<file path="src/rtl/stats_fifo_reader.sv">
// Drain side of the Ethernet statistics FIFO: pops 448-bit entries and streams them LSB word first.
// Optional entry counter (entries_sent/clear_count) is built when STATS_FIFO_READER_COUNT_EN is defined.
//
// state | meaning
// IDLE  | waiting for enable and a non-empty FIFO; pop is issued from here
// WAIT  | pop in flight, waiting for fifo_valid to capture the entry
// SEND  | shifting the captured entry out, one beat per handshake
module stats_fifo_reader #(
    parameter int C_AXIS_WIDTH = 32
) (
    input  logic                    clk,
    input  logic                    rst_n,
    input  logic                    enable,
    input  logic                    fifo_empty,
    output logic                    fifo_rd_en,
    input  logic                    fifo_valid,
    input  logic [447:0]            fifo_dout,
    output logic [C_AXIS_WIDTH-1:0] m_axis_tdata,
    output logic                    m_axis_tvalid,
    input  logic                    m_axis_tready,
    output logic                    m_axis_tlast,
    output logic                    busy
`ifdef STATS_FIFO_READER_COUNT_EN
    ,
    input  logic                    clear_count,
    output logic [31:0]             entries_sent
`endif
);

    localparam int C_BEATS = 448 / C_AXIS_WIDTH;
    localparam int CNT_W   = $clog2(C_BEATS);

    if (!(C_AXIS_WIDTH == 8 || C_AXIS_WIDTH == 16 || C_AXIS_WIDTH == 32 || C_AXIS_WIDTH == 64))
    begin : g_width_check
        $error("stats_fifo_reader: C_AXIS_WIDTH must be 8, 16, 32 or 64");
    end

    typedef enum logic [1:0] {IDLE, WAIT, SEND} state_t;

    state_t             state;
    state_t             state_nxt;
    logic [447:0]       shift;
    logic [CNT_W-1:0]   beat;
    logic               last_hs;

    assign last_hs      = (state == SEND) && m_axis_tvalid && m_axis_tready
                          && (beat == CNT_W'(C_BEATS - 1));
    assign m_axis_tdata = shift[C_AXIS_WIDTH-1:0];
    assign busy         = (state != IDLE);

    always_ff @(posedge clk or negedge rst_n) begin
        if (!rst_n) begin
            state <= IDLE;
        end else begin
            state <= state_nxt;
        end
    end

    // The pop is decoded straight from IDLE so the read returns during the
    // single WAIT cycle, which keeps the cadence at C_BEATS+2 cycles per entry.
    always_comb begin
        state_nxt  = state;
        fifo_rd_en = 1'b0;
        case (state)
            IDLE: begin
                if (enable && !fifo_empty) begin
                    fifo_rd_en = 1'b1;
                    state_nxt  = WAIT;
                end
            end
            WAIT: begin
                if (fifo_valid) begin
                    state_nxt = SEND;
                end
            end
            SEND: begin
                if (last_hs) begin
                    state_nxt = IDLE;
                end
            end
            default: state_nxt = IDLE;
        endcase
    end

    always_ff @(posedge clk or negedge rst_n) begin
        if (!rst_n) begin
            shift         <= '0;
            beat          <= '0;
            m_axis_tvalid <= 1'b0;
            m_axis_tlast  <= 1'b0;
        end else begin
            case (state)
                WAIT: begin
                    if (fifo_valid) begin
                        shift         <= fifo_dout;
                        beat          <= '0;
                        m_axis_tvalid <= 1'b1;
                        m_axis_tlast  <= (C_BEATS == 1);
                    end
                end
                SEND: begin
                    if (m_axis_tvalid && m_axis_tready) begin
                        shift         <= shift >> C_AXIS_WIDTH;
                        beat          <= beat + 1'b1;
                        m_axis_tvalid <= !last_hs;
                        m_axis_tlast  <= (beat == CNT_W'(C_BEATS - 2));
                    end
                end
                default: begin
                    m_axis_tvalid <= 1'b0;
                    m_axis_tlast  <= 1'b0;
                end
            endcase
        end
    end

`ifdef STATS_FIFO_READER_COUNT_EN
    // Clear takes priority over a coincident last-beat increment.
    always_ff @(posedge clk or negedge rst_n) begin
        if (!rst_n) begin
            entries_sent <= '0;
        end else if (clear_count) begin
            entries_sent <= '0;
        end else if (last_hs) begin
            entries_sent <= entries_sent + 32'd1;
        end
    end
`else
    // No entry counter in this build.
`endif

endmodule

</file>
<file path="config.mk">
export PLATFORM = asap7
export DESIGN_NAME = stats_fifo_reader
export DESIGN_NICKNAME = d
export VERILOG_FILES = /design/src/rtl/stats_fifo_reader.sv
export SDC_FILE = /design/constraint.sdc
export NUM_CORES = 1
export LEC_CHECK = 0
export ABC_AREA = 1
export BUFFER_PORTS_ARGS = -buffer_cell BUFx2_ASAP7_75t_R
export CORE_UTILIZATION = 63
export CORNER = TC
export CTS_BUF_LIST = BUFx16f_ASAP7_75t_R
export CTS_CLUSTER_SIZE = 10
export DETAILED_ROUTE_END_ITERATION = 16
export GPL_TIMING_DRIVEN = 0
export PLACE_DENSITY = 0.95
export RECOVER_POWER = 25
export SLEW_MARGIN = 20
export SYNTH_ARGS = -nofsm -noshare
export SYNTH_HDL_FRONTEND = slang
export SYNTH_SLANG_ARGS = --single-unit
</file>
<file path="constraint.sdc">
# times in ps, capacitances in fF
create_clock -name clk -period 550 [get_ports clk]
set_clock_uncertainty 5 [all_clocks]
set_input_delay 110 -clock clk [delete_from_list [all_inputs] [get_ports clk]]
set_output_delay 110 -clock clk [all_outputs]
set_load 1 [all_outputs]
</file>
<file path="asap7_excerpts/config.mk">
# Excerpt of asap7/config.mk
# A value set with ?= is a default, which the design's own settings replace.
export DONT_USE_CELLS          = *x1p*_ASAP7* *xp*_ASAP7*
export DONT_USE_CELLS          += SDF* ICG*
export PLACE_DENSITY ?= 0.60
export MIN_ROUTING_LAYER       ?= M2
export MIN_CLK_ROUTING_LAYER   ?= M4
export MAX_ROUTING_LAYER       ?= M7
</file>
<file path="asap7_excerpts/tech.lef">
# Excerpt of asap7/lef/asap7_tech_1x_201209.lef
LAYER M1
  TYPE ROUTING ;
  DIRECTION VERTICAL ;
  PITCH 0.036 ;
  WIDTH 0.018 ;
END M1
LAYER M2
  TYPE ROUTING ;
  DIRECTION HORIZONTAL ;
  WIDTH 0.018 ;
  PITCH 0.045 0.036 ;
END M2
LAYER M3
  TYPE ROUTING ;
  DIRECTION VERTICAL ;
  PITCH 0.036 ;
  WIDTH 0.018 ;
END M3
LAYER M4
  TYPE ROUTING ;
  DIRECTION HORIZONTAL ;
  PITCH 0.048 ;
  WIDTH 0.024 ;
END M4
LAYER M5
  TYPE ROUTING ;
  DIRECTION VERTICAL ;
  PITCH 0.048 ;
  WIDTH 0.024 ;
END M5
LAYER M6
  TYPE ROUTING ;
  DIRECTION HORIZONTAL ;
  PITCH 0.064 ;
  WIDTH 0.032 ;
END M6
LAYER M7
  TYPE ROUTING ;
  DIRECTION VERTICAL ;
  PITCH 0.064 ;
  WIDTH 0.032 ;
  TYPE ROUTING ;
  DIRECTION VERTICAL ;
END M7
# Excerpt of asap7/lef/asap7sc7p5t_28_R_1x_220121a.lef
SITE asap7sc7p5t
  CLASS CORE ;
  SIZE 0.054 BY 0.270 ;
END asap7sc7p5t
</file>
<file path="asap7_excerpts/setRC.tcl">
# Excerpt of asap7/setRC.tcl
# Resistance in kohm and capacitance in fF, per um of wire. Final timing uses extracted values instead.
set_layer_rc -layer M2 -resistance 4.62311E-02 -capacitance 1.84542E-01
set_layer_rc -layer M3 -resistance 3.63251E-02 -capacitance 1.53955E-01
set_layer_rc -layer M4 -resistance 2.03083E-02 -capacitance 1.89434E-01
set_layer_rc -layer M5 -resistance 1.93005E-02 -capacitance 1.71593E-01
set_layer_rc -layer M6 -resistance 1.18619E-02 -capacitance 1.76146E-01
set_layer_rc -layer M7 -resistance 1.25311E-02 -capacitance 1.47030E-01
set_wire_rc -signal -resistance 3.23151E-02 -capacitance 1.73323E-01
set_wire_rc -clock -resistance 5.13971E-02 -capacitance 1.44549E-01
</file>
<file path="asap7_excerpts/cells.lib">
/* Excerpt of the cell library that the flow read, with its values unchanged. Cells: for some kinds
   of gate, the type with the most instances after synthesis of the first run. It also covers part
   of the worst setup path after synthesis of the first run. Delay tables are given for some arcs of
   that path. All files have the units and conditions of the first. Everything else is left out. */
/* asap7/lib/NLDM/asap7sc7p5t_INVBUF_RVT_TT_nldm_220122.lib.gz */
library (asap7sc7p5t_INVBUF_RVT_TT_nldm_211120) {
  delay_model : table_lookup;
  capacitive_load_unit (1,ff);
  leakage_power_unit : "1pW";
  time_unit : "1ps";
  voltage_unit : "1V";
  nom_temperature : 25;
  nom_voltage : 0.7;
  operating_conditions (PVT_0P7V_25C) {
    process : 1;
    temperature : 25;
    voltage : 0.7;
  }
  lu_table_template (delay_template_7x7_x1) {
    variable_1 : input_net_transition;
    variable_2 : total_output_net_capacitance;
  }
  cell (BUFx6f_ASAP7_75t_R) {
    area : 0.1458;
    pin (Y) {
      direction : output;
      function : "A";
      max_capacitance : 184.32;
      timing () {
        related_pin : "A";
        timing_sense : positive_unate;
        timing_type : combinational;
        cell_fall (delay_template_7x7_x1) {
          index_1 ("5, 10, 20, 40, 80, 160, 320");
          index_2 ("2.88, 5.76, 11.52, 23.04, 46.08, 92.16, 184.32");
          values ( \
            "15.8558, 18.1043, 21.8641, 28.5753, 41.4033, 66.7055, 117.228", \
            "17.6858, 19.9362, 23.7036, 30.4251, 43.2495, 68.5685, 119.083", \
            "21.2604, 23.4789, 27.2467, 33.9522, 46.7578, 72.028, 122.543", \
            "27.2737, 29.6023, 33.501, 40.2615, 53.0502, 78.4474, 128.971", \
            "35.5785, 38.1133, 42.1747, 49.1103, 61.9839, 87.2891, 137.748", \
            "46.8189, 49.6562, 54.0969, 61.3466, 74.2953, 99.6163, 150.213", \
            "62.2754, 65.5446, 70.569, 78.3292, 91.6669, 116.761, 167" \
          );
        }
      }
    }
    pin (A) {
      direction : input;
      capacitance : 1.20287;
    }
  }
  cell (INVx1_ASAP7_75t_R) {
    area : 0.04374;
    leakage_power () {
      value : 51.1588;
    }
    pin (Y) {
      direction : output;
      function : "!A";
      max_capacitance : 46.08;
    }
    pin (A) {
      direction : input;
      capacitance : 0.619928;
    }
  }
  cell (INVx2_ASAP7_75t_R) {
    area : 0.05832;
    pin (Y) {
      direction : output;
      function : "!A";
      max_capacitance : 92.16;
      timing () {
        related_pin : "A";
        timing_sense : negative_unate;
        timing_type : combinational;
        cell_rise (delay_template_7x7_x1) {
          index_1 ("5, 10, 20, 40, 80, 160, 320");
          index_2 ("1.44, 2.88, 5.76, 11.52, 23.04, 46.08, 92.16");
          values ( \
            "6.49347, 9.41474, 15.2047, 26.5584, 49.3146, 94.8683, 185.85", \
            "8.27935, 11.1874, 16.9408, 28.3718, 51.0889, 96.5722, 187.521", \
            "11.0707, 14.8192, 20.7805, 32.1129, 54.7735, 100.292, 191.147", \
            "14.8689, 20.0835, 27.8112, 39.6002, 62.1793, 107.58, 198.812", \
            "20.0249, 27.2426, 38.1003, 53.869, 77.4781, 122.866, 213.88", \
            "27.0267, 36.9854, 52.263, 74.0819, 105.708, 153.744, 243.782", \
            "36.7686, 50.5268, 71.2707, 101.886, 145.512, 209.626, 305.512" \
          );
        }
      }
    }
    pin (A) {
      direction : input;
      capacitance : 1.19281;
    }
  }
}
/* asap7/lib/NLDM/asap7sc7p5t_OA_RVT_TT_nldm_211120.lib.gz */
library (asap7sc7p5t_OA_RVT_TT_nldm_211120) {
  cell (OAI21x1_ASAP7_75t_R) {
    area : 0.11664;
    leakage_power () {
      value : 140.085;
    }
    pin (Y) {
      direction : output;
      function : "(!A1 * !A2) + (!B)";
      max_capacitance : 46.08;
    }
    pin (A1) {
      direction : input;
      capacitance : 1.1124;
    }
    pin (A2) {
      direction : input;
      capacitance : 0.952497;
    }
    pin (B) {
      direction : input;
      capacitance : 1.25069;
    }
  }
}
/* asap7/lib/NLDM/asap7sc7p5t_SEQ_RVT_TT_nldm_220123.lib */
library (asap7sc7p5t_SEQ_RVT_TT_nldm_220123) {
  cell (DFFASRHQNx1_ASAP7_75t_R) {
    area : 0.37908;
    leakage_power () {
      value : 288.555;
    }
    pin (QN) {
      direction : output;
      function : "IQN";
      max_capacitance : 46.08;
    }
    pin (CLK) {
      direction : input;
      capacitance : 0.462899;
    }
    pin (D) {
      direction : input;
      capacitance : 0.561679;
    }
    pin (RESETN) {
      direction : input;
      capacitance : 0.73979;
    }
    pin (SETN) {
      direction : input;
      capacitance : 1.07945;
    }
    ff (IQN,IQNN) {
      clear : "!SETN";
      clocked_on : "CLK";
      next_state : "!D";
      preset : "!RESETN";
    }
  }
}
/* asap7/lib/NLDM/asap7sc7p5t_SIMPLE_RVT_TT_nldm_211120.lib.gz */
library (asap7sc7p5t_SIMPLE_RVT_TT_nldm_211120) {
  cell (NOR2x1_ASAP7_75t_R) {
    area : 0.08748;
    leakage_power () {
      value : 82.0628;
    }
    pin (Y) {
      direction : output;
      function : "(!A * !B)";
      max_capacitance : 46.08;
    }
    pin (A) {
      direction : input;
      capacitance : 1.00136;
    }
    pin (B) {
      direction : input;
      capacitance : 1.01718;
    }
  }
}
</file>
[The excerpt's cells in the synthesized netlist of the first run]
Cells by type
  OAI21x1: count 871, area of all instances 101.593 um^2
  DFFASRHQNx1: count 456, area of all instances 172.860 um^2
  INVx1: count 428, area of all instances 18.721 um^2
  NOR2x1: count 426, area of all instances 37.266 um^2
  BUFx6f: count 27, area of all instances 3.937 um^2
  INVx2: count 2, area of all instances 0.117 um^2
  other types (16): count 723, area of all instances 61.878 um^2
  all cells: count 2933, area of all instances 396.372 um^2

[Cell delays on the worst setup path before layout of the first run]
Ideal clock, no wire load.
Start of the path
  kind: input to register
  input arrival: 110.0 ps
Arcs
  INVx1: arc A->Y, edges rise->fall, input slew 0.0 ps, fanout 1, output load 1.01 fF, cell delay 5.3 ps, output arrival 115.3 ps
  NOR2x1: arc B->Y, edges fall->rise, input slew 7.8 ps, fanout 3, output load 5.08 fF, cell delay 26.3 ps, output arrival 141.5 ps
  NOR2x2: arc B->Y, edges rise->fall, input slew 48.9 ps, fanout 7, output load 4.40 fF, cell delay 25.0 ps, output arrival 166.5 ps
  INVx2: arc A->Y, edges fall->rise, input slew 26.7 ps, fanout 2, output load 1.95 fF, cell delay 13.9 ps, output arrival 180.3 ps
  NAND2x1: arc B->Y, edges rise->fall, input slew 15.5 ps, fanout 2, output load 1.16 fF, cell delay 10.9 ps, output arrival 191.2 ps
  BUFx3: arc A->Y, edges fall->fall, input slew 12.6 ps, fanout 10, output load 7.35 fF, cell delay 27.1 ps, output arrival 218.3 ps
  BUFx6f: arc A->Y, edges fall->fall, input slew 20.9 ps, fanout 10, output load 10.36 fF, cell delay 26.8 ps, output arrival 245.1 ps
  BUFx4f: arc A->Y, edges fall->fall, input slew 16.6 ps, fanout 10, output load 10.97 fF, cell delay 29.4 ps, output arrival 274.5 ps
  OAI21x1: arc A1->Y, edges fall->rise, input slew 22.9 ps, fanout 1, output load 0.56 fF, cell delay 15.0 ps, output arrival 289.5 ps
At the end point
  arrival: 289.5 ps
  data required time: 519.8 ps
  slack: 230.3 ps

==> run metrics, run 1 <==
status=finished, violations left; failing checks=max-slew violations; Avg WL per Cell=2.43 um; TritonCTS clock tree=built; crit start category=primary input; Hold Fails Final Rpt=0; worst path required time=~640 ps; Core ar.=around 620 um2; final instance area=about 480 um2; clock slew at reported path FFs=~9.7 ps; Pwr Density=13600 mW/mm2; CTS buffer count=51; worst-path fanout max=87; number of fill cells=~2600; First-pass DRT Iterations=4; Initial Util=a little under two thirds; Mapped Area=between 300 and 400 um2; Worst Max-Slew Pin Slew=436 ps; multi-input logic area=between 150 and 200 um2; Unique masters post-synth=22; antenna-violating nets left=0; post-DP HPWL=about 8 mm; CTS max path bufs=3; Worst Setup End Kind=asynchronous set/reset pin; Setup WS post-layout=roughly 63 ps; NumNets Final=4390; global-route wire length before repair=15.2 mm; Area after DPL=between 400 and 500 um2; routed wire length=~10 mm; Die Span X=around 27 um; CTS resizes=0; total track usage=between 10% and 20%; maximum clock rate=about 2.1 GHz; share of cells above drive strength 1=21.1%; unrepaired setup endpoints after global routing=false; Die Y=between 20 and 30 um; via/cell ratio=7.35; FF+latch area=173 um2; Syn-to-layout area delta=19.9%; Slew Viols, Final=246; latest clock arrival within the worst-skew pair=between 70 and 80 ps; hold buffers post-CTS=0; period utilization=between 80% and 90%; max cap viols=0; Reg-to-Reg Start=state[0]$_DFFE_PN0P_; CP startpoint=rst_n; Tmin final=roughly 490 ps; Final setup violation count=0; number of global-route vias before repair=about 28000; Worst slew margin=-36.2%; Port Buf Inserts=just under 500; gp weighted congestion=0.626; Inserted Diodes=0; detailed-route via count=between 30000 and 40000; post-synthesis register bit count=between 400 and 500; 1st-iter DRT viols=854; Row Count=92; Syn Area/Cell=about 0.14 um2; Syn. warnings=1; P_leak=roughly 310 nW; CTS sink cnt=between 400 and 500; DR DRC count=0; CTS root buf=BUFx16f; Mapped Cells=between 2000 and 3000; sequential fraction of the synthesis area=a little over two fifths; area of the die=roughly 730 um2; postcts setup bufs=0; gr ovfl total=0; VDD IR-drop max=0.00588 V; CP arrival=just under 600 ps; # IOs=490; dpl ws=between 100 and 150 ps; pin count of the biggest net entering global routing=between 80 and 90; Worst Path Class, Setup=primary input to asynchronous set/reset pin; total number of H-tree levels=2; Hold WC Path Type=primary input to asynchronous set/reset pin
[kinds of logic after synthesis]
group | Yosys count | share of synthesized area (%)
AND/OR/NAND/NOR | 444 | 9.86
buffers and inverters | 703 | 10.5
AO/OA/AOI/OAI | 1329 | 36.0
other | 1 | 0.0110
flip-flops | 456 | 43.6
[stage by stage]
| stage | util [%] | cells | total power, mW | hold WS [ps] | setup TNS [ps] |
|---|---|---|---|---|---|
| floorplan | - | 3388 | 4.84 | 50.9 | 0 |
| global placement | 73.5 | 4061 | 5.34 | 52.2 | -175402 |
| CTS | 76.6 | 4120 | 6.42 | 12.6 | 0 |
| detailed placement | 73.9 | 4067 | 5.40 | 52.8 | 0 |
| finish | 76.4 | 4120 | 6.46 | 14.9 | 0 |
| global route | 76.4 | 4120 | 6.65 | 12.1 | 0 |
[state kept, by name (all words and copies together) (netlist names)]
| register | count |
|---|---|
| shift | 448 |
| beat | 4 |
| state | 2 |
| m_axis_tlast | 1 |
| m_axis_tvalid | 1 |
[worst paths after layout]
path,end,slack (ps),cells past startpoint
max in group clk,shift[308]$_DFFE_PN0P_,188,7
setup reg to reg,shift[308]$_DFFE_PN0P_,188,7
setup / recovery,shift[16]$_DFFE_PN0P_,63,4
hold / removal,shift[303]$_DFFE_PN0P_,15,1
hold reg to reg,shift[434]$_DFFE_PN0P_,52,1
min in group clk,shift[423]$_DFFE_PN0P_,47,3
[cells in the mapped netlist]
library cell / instances / share of area (%)
OAI21x1: 871 / 26
DFFASRHQNx1: 456 / 44
INVx1: 428 / 4.7
NOR2x1: 426 / 9.4
AO21x1: 420 / 9.3
BUFx2: 202 / 3.7
AOI21x1: 36 / 1.1
BUFx3: 34 / 0.75
BUFx6f: 27 / 0.99
NAND2x1: 10 / 0.22
BUFx4f: 7 / 0.21
BUFx4: 3 / 0.077
INVx2: 2 / 0.029
NAND2x2: 2 / 0.074
NOR2x2: 2 / 0.074
AND2x2: 1 / 0.022
AND3x1: 1 / 0.022
OA21x2: 1 / 0.026
OAI22x1: 1 / 0.037
OR3x1: 1 / 0.022
OR4x1: 1 / 0.026
TIEHIx1: 1 / 0.011
[cell type report]
| cell class | count | share of cell area (%) |
|---|---|---|
| clock inverters | 2 | 0.0460 |
| clock buffers | 51 | 3.44 |
| plain buffers | 273 | 4.79 |
| tie cells | 456 | 4.20 |
| inverters | 430 | 3.96 |
| multi-input cells | 1773 | 38.3 |
| well taps | 184 | 1.13 |
| repair buffers | 495 | 7.82 |
| flip-flops and latches | 456 | 36.4 |
[power by group]
part / internal, mW / switching (mW)
clock network: 0.633 / 0.392
logic: 1.22 / 2.23
registers: 1.68 / 0.293
[worst max-delay path: stages]
cell	delay [ps]
BUFx2	19
BUFx2	146
BUFx24	89
BUFx24	62
[routing by layer]
layer,GRT usage [%],routed length (um)
M4,5.45,1660
M7,0,0
M6,0,11
M3,35.1,5180
M2,34.8,2690
M5,4.34,456
[cells in the final DEF (no fill, tap or decap)]
master and count:
NOR2x2 2, DFFASRHQNx1 456, BUFx2 694, NAND2x2 2, OAI22x1 1, BUFx4f 7, OR3x1 1, BUFx3 34
INVx3 1, TIEHIx1 456, AND2x2 1, BUFx24 3, BUFx16f 51, INVx8 1, AOI21x1 36, AND3x1 1
BUFx6f 27, INVx1 428, INVx2 2, BUFx4 3, NAND2x1 10, OR4x1 1, OAI21x1 871, AO21x1 420
NOR2x1 426, OA21x2 1
(Power assumes the default switching activity.)
==> run 2: changes to the inputs <==
--- a/config.mk
+++ b/config.mk
@@ -7,13 +7,14 @@
 export LEC_CHECK = 0
 export ABC_AREA = 1
 export BUFFER_PORTS_ARGS = -buffer_cell BUFx2_ASAP7_75t_R
-export CORE_UTILIZATION = 63
+export CORE_UTILIZATION = 53
 export CORNER = TC
 export CTS_BUF_LIST = BUFx16f_ASAP7_75t_R
 export CTS_CLUSTER_SIZE = 10
 export DETAILED_ROUTE_END_ITERATION = 16
 export GPL_TIMING_DRIVEN = 0
-export PLACE_DENSITY = 0.95
+export MAX_ROUTING_LAYER = M5
+export PLACE_DENSITY = 0.87
 export RECOVER_POWER = 25
 export SLEW_MARGIN = 20
 export SYNTH_ARGS = -nofsm -noshare
==> constraint.sdc (replaced) <==
# times in ps, capacitances in fF
create_clock -name clk -period 437 [get_ports clk]
set_clock_uncertainty 5 [all_clocks]
set_input_delay 87.4 -clock clk [delete_from_list [all_inputs] [get_ports clk]]
set_output_delay 87.4 -clock clk [all_outputs]
set_load 1 [all_outputs]
==> run 2 against run 1 <==
The flow still finishes with violations (max-slew violations); global-route usage grew 2.1 points; power grew 26%; critical path depth is the same; via count shrank 1.8%; core utilization shrank 11 points; setup slack lost 41 ps; cell count grew 1.7%; count of clock-buffer cells in the layout grew 1; largest cell class unchanged.
==> run metrics, run 2 (same netlist as run 1, synthesis figures left out) <==
CTS sink cnt=approximately 460; DR DRC count=0; TritonCTS clock tree=built; NumNets Final=~4400; routed wire length=around 10 mm; DRT M2 WL=between 3 and 4 mm; share of cells above drive strength 1=between 20% and 30%; Worst Max-Slew Pin Slew=~380 ps; gp weighted congestion=around 0.67; max cap viols=0; fin util=roughly 65%; Hold Fails Final Rpt=0; worst-path fanout max=85; failing checks=max-slew violations; via/cell ratio=7.09; register with the most flip-flops=shift; Port Buf Inserts=489; status=finished, violations left; setup_tns=0 ps; maximum clock rate=2.41 GHz; antenna-violating nets left=0; worst path required time=534 ps; CTS resizes=0; crit start category=primary input; commonest cells after routing, fill and taps aside=871 x OAI21x1, 694 x BUFx2, 456 x DFFASRHQNx1, 456 x TIEHIx1, 428 x INVx1; area of the die=around 860 um2; CTS buffer count=51; number of global-route vias before repair=27400; net load switching power=3.67 mW; total number of H-tree levels=2; commonest non-fill, non-tap cell in the layout=OAI21x1; pin count of the biggest net entering global routing=86; period utilization=between 90% and 100%; Core ar.=736 um2; Pint=~4.5 mW; CP arrival=~510 ps; latest clock arrival within the worst-skew pair=approximately 82 ps; Largest register FFs=about 450; P_leak=310 nW; post-DP HPWL=between 8 and 9 mm; 1st-iter DRT viols=slightly below 600; Final setup violation count=0; Worst Setup End Kind=asynchronous set/reset pin; Syn-to-layout area delta=20.7%; Inserted Diodes=0; Initial Util=between 50% and 60%; Worst Path Class, Setup=primary input to asynchronous set/reset pin; Slew Viols, Final=around 130; Area after DPL=~460 um2; total track usage=approximately 18%; CTS root buf=BUFx16f; Pwr Density=17000 mW/mm2; First-pass DRT Iterations=4; Clock power frac=roughly 16%; Tmin final=~410 ps; final instance area=about 480 um2; Die Y=just under 30 um; number of fill cells=3639; M4 wire length=1.43 mm; # IOs=between 400 and 500; unrepaired setup endpoints after global routing=false; worst r2r path cells=7; Comb pwr share=between 50 and 60%; Die Span X=approximately 29 um; wire length on M3=around 5.2 mm; Worst slew margin=-18.8%; clock slew at reported path FFs=approximately 11 ps; VDD IR-drop max=0.00903 V; switching share of power=45.0%; Largest regs=shift x448, beat x4, state x2; detailed-route via count=~30000; Row Count=100; Hold WC Path Type=primary input to flip-flop; Hold Crit Depth=3; CTS max path bufs=3; Avg WL per Cell=2.43 um; register share of total power=about 31%; global-route wire length before repair=15.4 mm; gr ovfl total=0
==> run 2: worst max-delay path, cell delays in order <==
cell and delay [ps]:
BUFx2 13, BUFx2 70, BUFx24 62, BUFx2 156
==> run 2: per-stage QoR <==
stage	total power, mW	hold slack (ps)	cells	worst slack, ps
6_report	8.15	21.2	4190	22.2
5_1_grt	8.42	17.9	4190	41.5
4_1_cts	8.13	13.6	4190	75.4
3_5_place_dp	6.81	53.0	4134	53.4
3_3_place_gp	6.75	52.2	4128	-540
2_1_floorplan	6.09	50.9	3388	140
==> run 2: what timing repair did <==
action                                 in CTS  in global routing
setup buffers                               0                  0
setup endpoints to repair                   0                  0
hold buffers                                1                  0
endpoints found under the hold margin       2                  0
==> run 2: layout make-up <==
type | count | area, um2 | share of cell area (%)
buffer | 273 | 22.8 | 4.76
clock buffer | 52 | 16.7 | 3.49
clock inverter | 3 | 0.598 | 0.125
inverter | 430 | 18.8 | 3.94
multi-input combinational | 1773 | 182 | 38.0
sequential | 456 | 173 | 36.1
tap | 251 | 7.32 | 1.53
tie | 456 | 19.9 | 4.17
timing repair buffer | 496 | 37.6 | 7.86
==> run 2: final timing paths <==
path,from,endpoint,slack [ps]
worst max-delay path,rst_n,shift[28]$_DFFE_PN0P_,22
min in group asynchronous,rst_n,shift[305]$_DFFE_PN0P_,42
max in group clk,state[0]$_DFFE_PN0P_,shift[338]$_DFFE_PN0P_,71
worst min-delay path,fifo_dout[444],shift[444]$_DFFE_PN0P_,21
worst max register to register,state[0]$_DFFE_PN0P_,shift[338]$_DFFE_PN0P_,71
worst min register to register,shift[438]$_DFFE_PN0P_,shift[438]$_DFFE_PN0P_,52
==> run 2: power groups by stage <==
stage	registers, mW	logic [mW]	clock network [mW]
5_1_grt	2.52	4.53	1.37
2_1_floorplan	2.42	3.68	0
3_5_place_dp	2.50	4.31	0
6_report	2.49	4.33	1.32
4_1_cts	2.48	4.32	1.32
3_3_place_gp	2.52	4.24	0
==> run 2: metal layers <==
layer / share of wire (%) / track usage, %
M7: 0 / -
M5: 4.6 / 3.93
M3: 51 / 29.7
M4: 14 / 4.21
M6: 0 / -
M2: 31 / 31.2
==> run 3: changes to the inputs <==
--- a/config.mk
+++ b/config.mk
@@ -7,14 +7,15 @@
 export LEC_CHECK = 0
 export ABC_AREA = 1
 export BUFFER_PORTS_ARGS = -buffer_cell BUFx2_ASAP7_75t_R
-export CORE_UTILIZATION = 53
+export CORE_UTILIZATION = 30
 export CORNER = TC
 export CTS_BUF_LIST = BUFx16f_ASAP7_75t_R
 export CTS_CLUSTER_SIZE = 10
 export DETAILED_ROUTE_END_ITERATION = 16
+export GPL_ROUTABILITY_DRIVEN = 0
 export GPL_TIMING_DRIVEN = 0
 export MAX_ROUTING_LAYER = M5
-export PLACE_DENSITY = 0.87
+export PLACE_DENSITY = 0.56
 export RECOVER_POWER = 25
 export SLEW_MARGIN = 20
 export SYNTH_ARGS = -nofsm -noshare
==> constraint.sdc (replaced) <==
# times in ps, capacitances in fF
create_clock -name clk -period 480 [get_ports clk]
set_clock_uncertainty 5 [all_clocks]
set_input_delay 96 -clock clk [delete_from_list [all_inputs] [get_ports clk]]
set_output_delay 96 -clock clk [all_outputs]
set_load 1 [all_outputs]
==> run 3 against run 2 <==
Sequential cell count did not move; setup slack better by 50 ps; the run still ends with max-slew violations unresolved; critical endpoint is now beat[2]$_DFFE_PN0P_; largest cell class unchanged; highest routed layer unchanged; non-clock buffer count is the same; worst hold slack better by 6.9 ps; sequential share of layout area down 0.14 points.
==> run metrics, run 3 (same netlist as run 1, synthesis figures left out) <==
max cap viols=0; Pint=between 4 and 5 mW; Initial Util=a little under a third; dpl ws=65.8 ps; via/cell ratio=between 6 and 7; GR peak layer=M2; net load switching power=approximately 3.4 mW; # IOs=~500; switching share of power=about 45%; setup_tns=0 ps; Worst Setup End Kind=asynchronous set/reset pin; crit start category=primary input; hold buffers post-CTS=0; CP startpoint=rst_n; CP arrival=505 ps; Tmin final=just over 400 ps; commonest cells after routing, fill and taps aside=871 x OAI21x1, 692 x BUFx2, 456 x DFFASRHQNx1, 456 x TIEHIx1, 428 x INVx1; Placed Cells incl. Taps=roughly 4200; Die Span X=about 38 um; Area after DPL=between 400 and 500 um2; VDD IR-drop max=a little under 0.005 V; Syn-to-layout area delta=21.2%; register with the most flip-flops=shift; M2 Use GR=between 20% and 30%; Layout Cells excl Fill=roughly 4300; Reg-to-Reg Start=state[1]$_DFFE_PN0P_; Slew Viols, Final=8; total number of H-tree levels=2; CTS resizes=0; detailed-route via count=29500; Port Buf Inserts=489; Clock power frac=around 16%; clock slew at reported path FFs=about 12 ps; global-route wire length before repair=17.2 mm; worst path required time=576 ps; final instance area=approximately 480 um2; Setup WS post-layout=just over 70 ps; Comb pwr share=53.3%; commonest non-fill, non-tap cell in the layout=OAI21x1; worst-path fanout max=70; Hold WC Path Type=primary input to flip-flop; register share of total power=30.6%; Worst Max-Slew Pin Slew=between 300 and 400 ps; period utilization=approximately 85%; CTS root buf=BUFx16f; status=finished, violations left; TritonCTS clock tree=built; antenna-violating nets left=0; Core ar.=approximately 0.0013 mm2; pin count of the biggest net entering global routing=just under 80; total track usage=12.5%; Inserted Diodes=0; Die Y=38.3 um; gr ovfl total=0; First-pass DRT Iterations=4; Worst slew margin=-0.577%; unrepaired setup endpoints after global routing=false; CTS buffer count=51; Worst Path Class, Setup=primary input to asynchronous set/reset pin; routed wire length=11.9 mm; CTS max path bufs=3; Pwr Density=approximately 15000 mW/mm2; Largest regs=shift x448, beat x4, state x2; M4 GRT Util=between 2 and 3%; WP buf/inv=4; Avg WL per Cell=roughly 2.8 um; max incr delay on CP=about 120 ps; Cell Chain, Critical Path=BUFx4 -> BUFx24 -> BUFx2 -> BUFx3; min-delay src=fifo_dout[429]; NumNets Final=4391; DR DRC count=0; number of global-route vias before repair=27100; share of cells above drive strength 1=about a fifth; Hold Fails Final Rpt=0; postcts setup bufs=0; 1st-iter DRT viols=between 400 and 500; Largest register FFs=around 450; post-DP HPWL=between 9 and 10 mm; fin util=between 30 and 40%; CP delay by family, top=buffers and inverters; area of the die=about 0.0015 mm2; P_leak=309 nW; slowest cell on the critical path=BUFx2; failing checks=max-slew violations; CTS sink cnt=456; M3 track demand over resource=19.3%; maximum clock rate=2.45 GHz; Final setup violation count=0; latest clock arrival within the worst-skew pair=just over 80 ps; Row Count=between 100 and 150
## run 3: cell types whose count changed in the layout (fill, tap and decap cells not counted), sizes merged
cell,delta
CKINVDC,-1
BUF,-1
## run 3: cell type report
| cell class | instances | area [um2] |
|---|---|---|
| buffer | 273 | 22.8 |
| clock buffer | 51 | 16.4 |
| clock inverter | 2 | 0.219 |
| fill | 6583 | 833 |
| inverter | 430 | 18.8 |
| multi-input combinational | 1773 | 182 |
| sequential | 456 | 173 |
| tap | 336 | 9.80 |
| tie | 456 | 19.9 |
| timing repair buffer | 496 | 37.7 |
## run 3: routing by layer
| metal | vias up | routed length, um |
|---|---|---|
| M7 | - | 0 |
| M6 | 0 | 0 |
| M5 | 0 | 344 |
| M4 | 322 | 1070 |
| M3 | 1618 | 5780 |
| M2 | 16600 | 4690 |
| M1 | 11000 | - |
## run 3: power groups by stage
stage | clock, mW | sequential (mW) | combinational (mW)
floorplan | 0 | 2.20 | 3.35
global placement | 0 | 2.32 | 3.95
detailed placement | 0 | 2.30 | 3.98
CTS | 1.21 | 2.29 | 3.99
global route | 1.25 | 2.31 | 4.18
finish | 1.20 | 2.28 | 3.96
## run 3: worst paths after layout
check	slack, ps	end	cells after the start
max in group clk	109	fifo_rd_en	3
setup / recovery	72	beat[2]$_DFFE_PN0P_	4
setup reg to reg	112	shift[326]$_DFFE_PN0P_	9
hold reg to reg	52	shift[445]$_DFFE_PN0P_	1
hold / removal	28	shift[429]$_DFFE_PN0P_	3
min in group asynchronous	36	shift[146]$_DFFE_PN0P_	2
## run 3: tightest hold or removal path: stages
cell	delay, ps
BUFx2	16
OAI21x1	11
AOI21x1	8
## run 3: through the flow
stage,power [mW],hold slack (ps)
floorplan,5.55,50.9
global placement,6.27,52.2
detailed placement,6.29,53.0
CTS,7.49,16.2
global route,7.75,21.8
finish,7.43,28.1
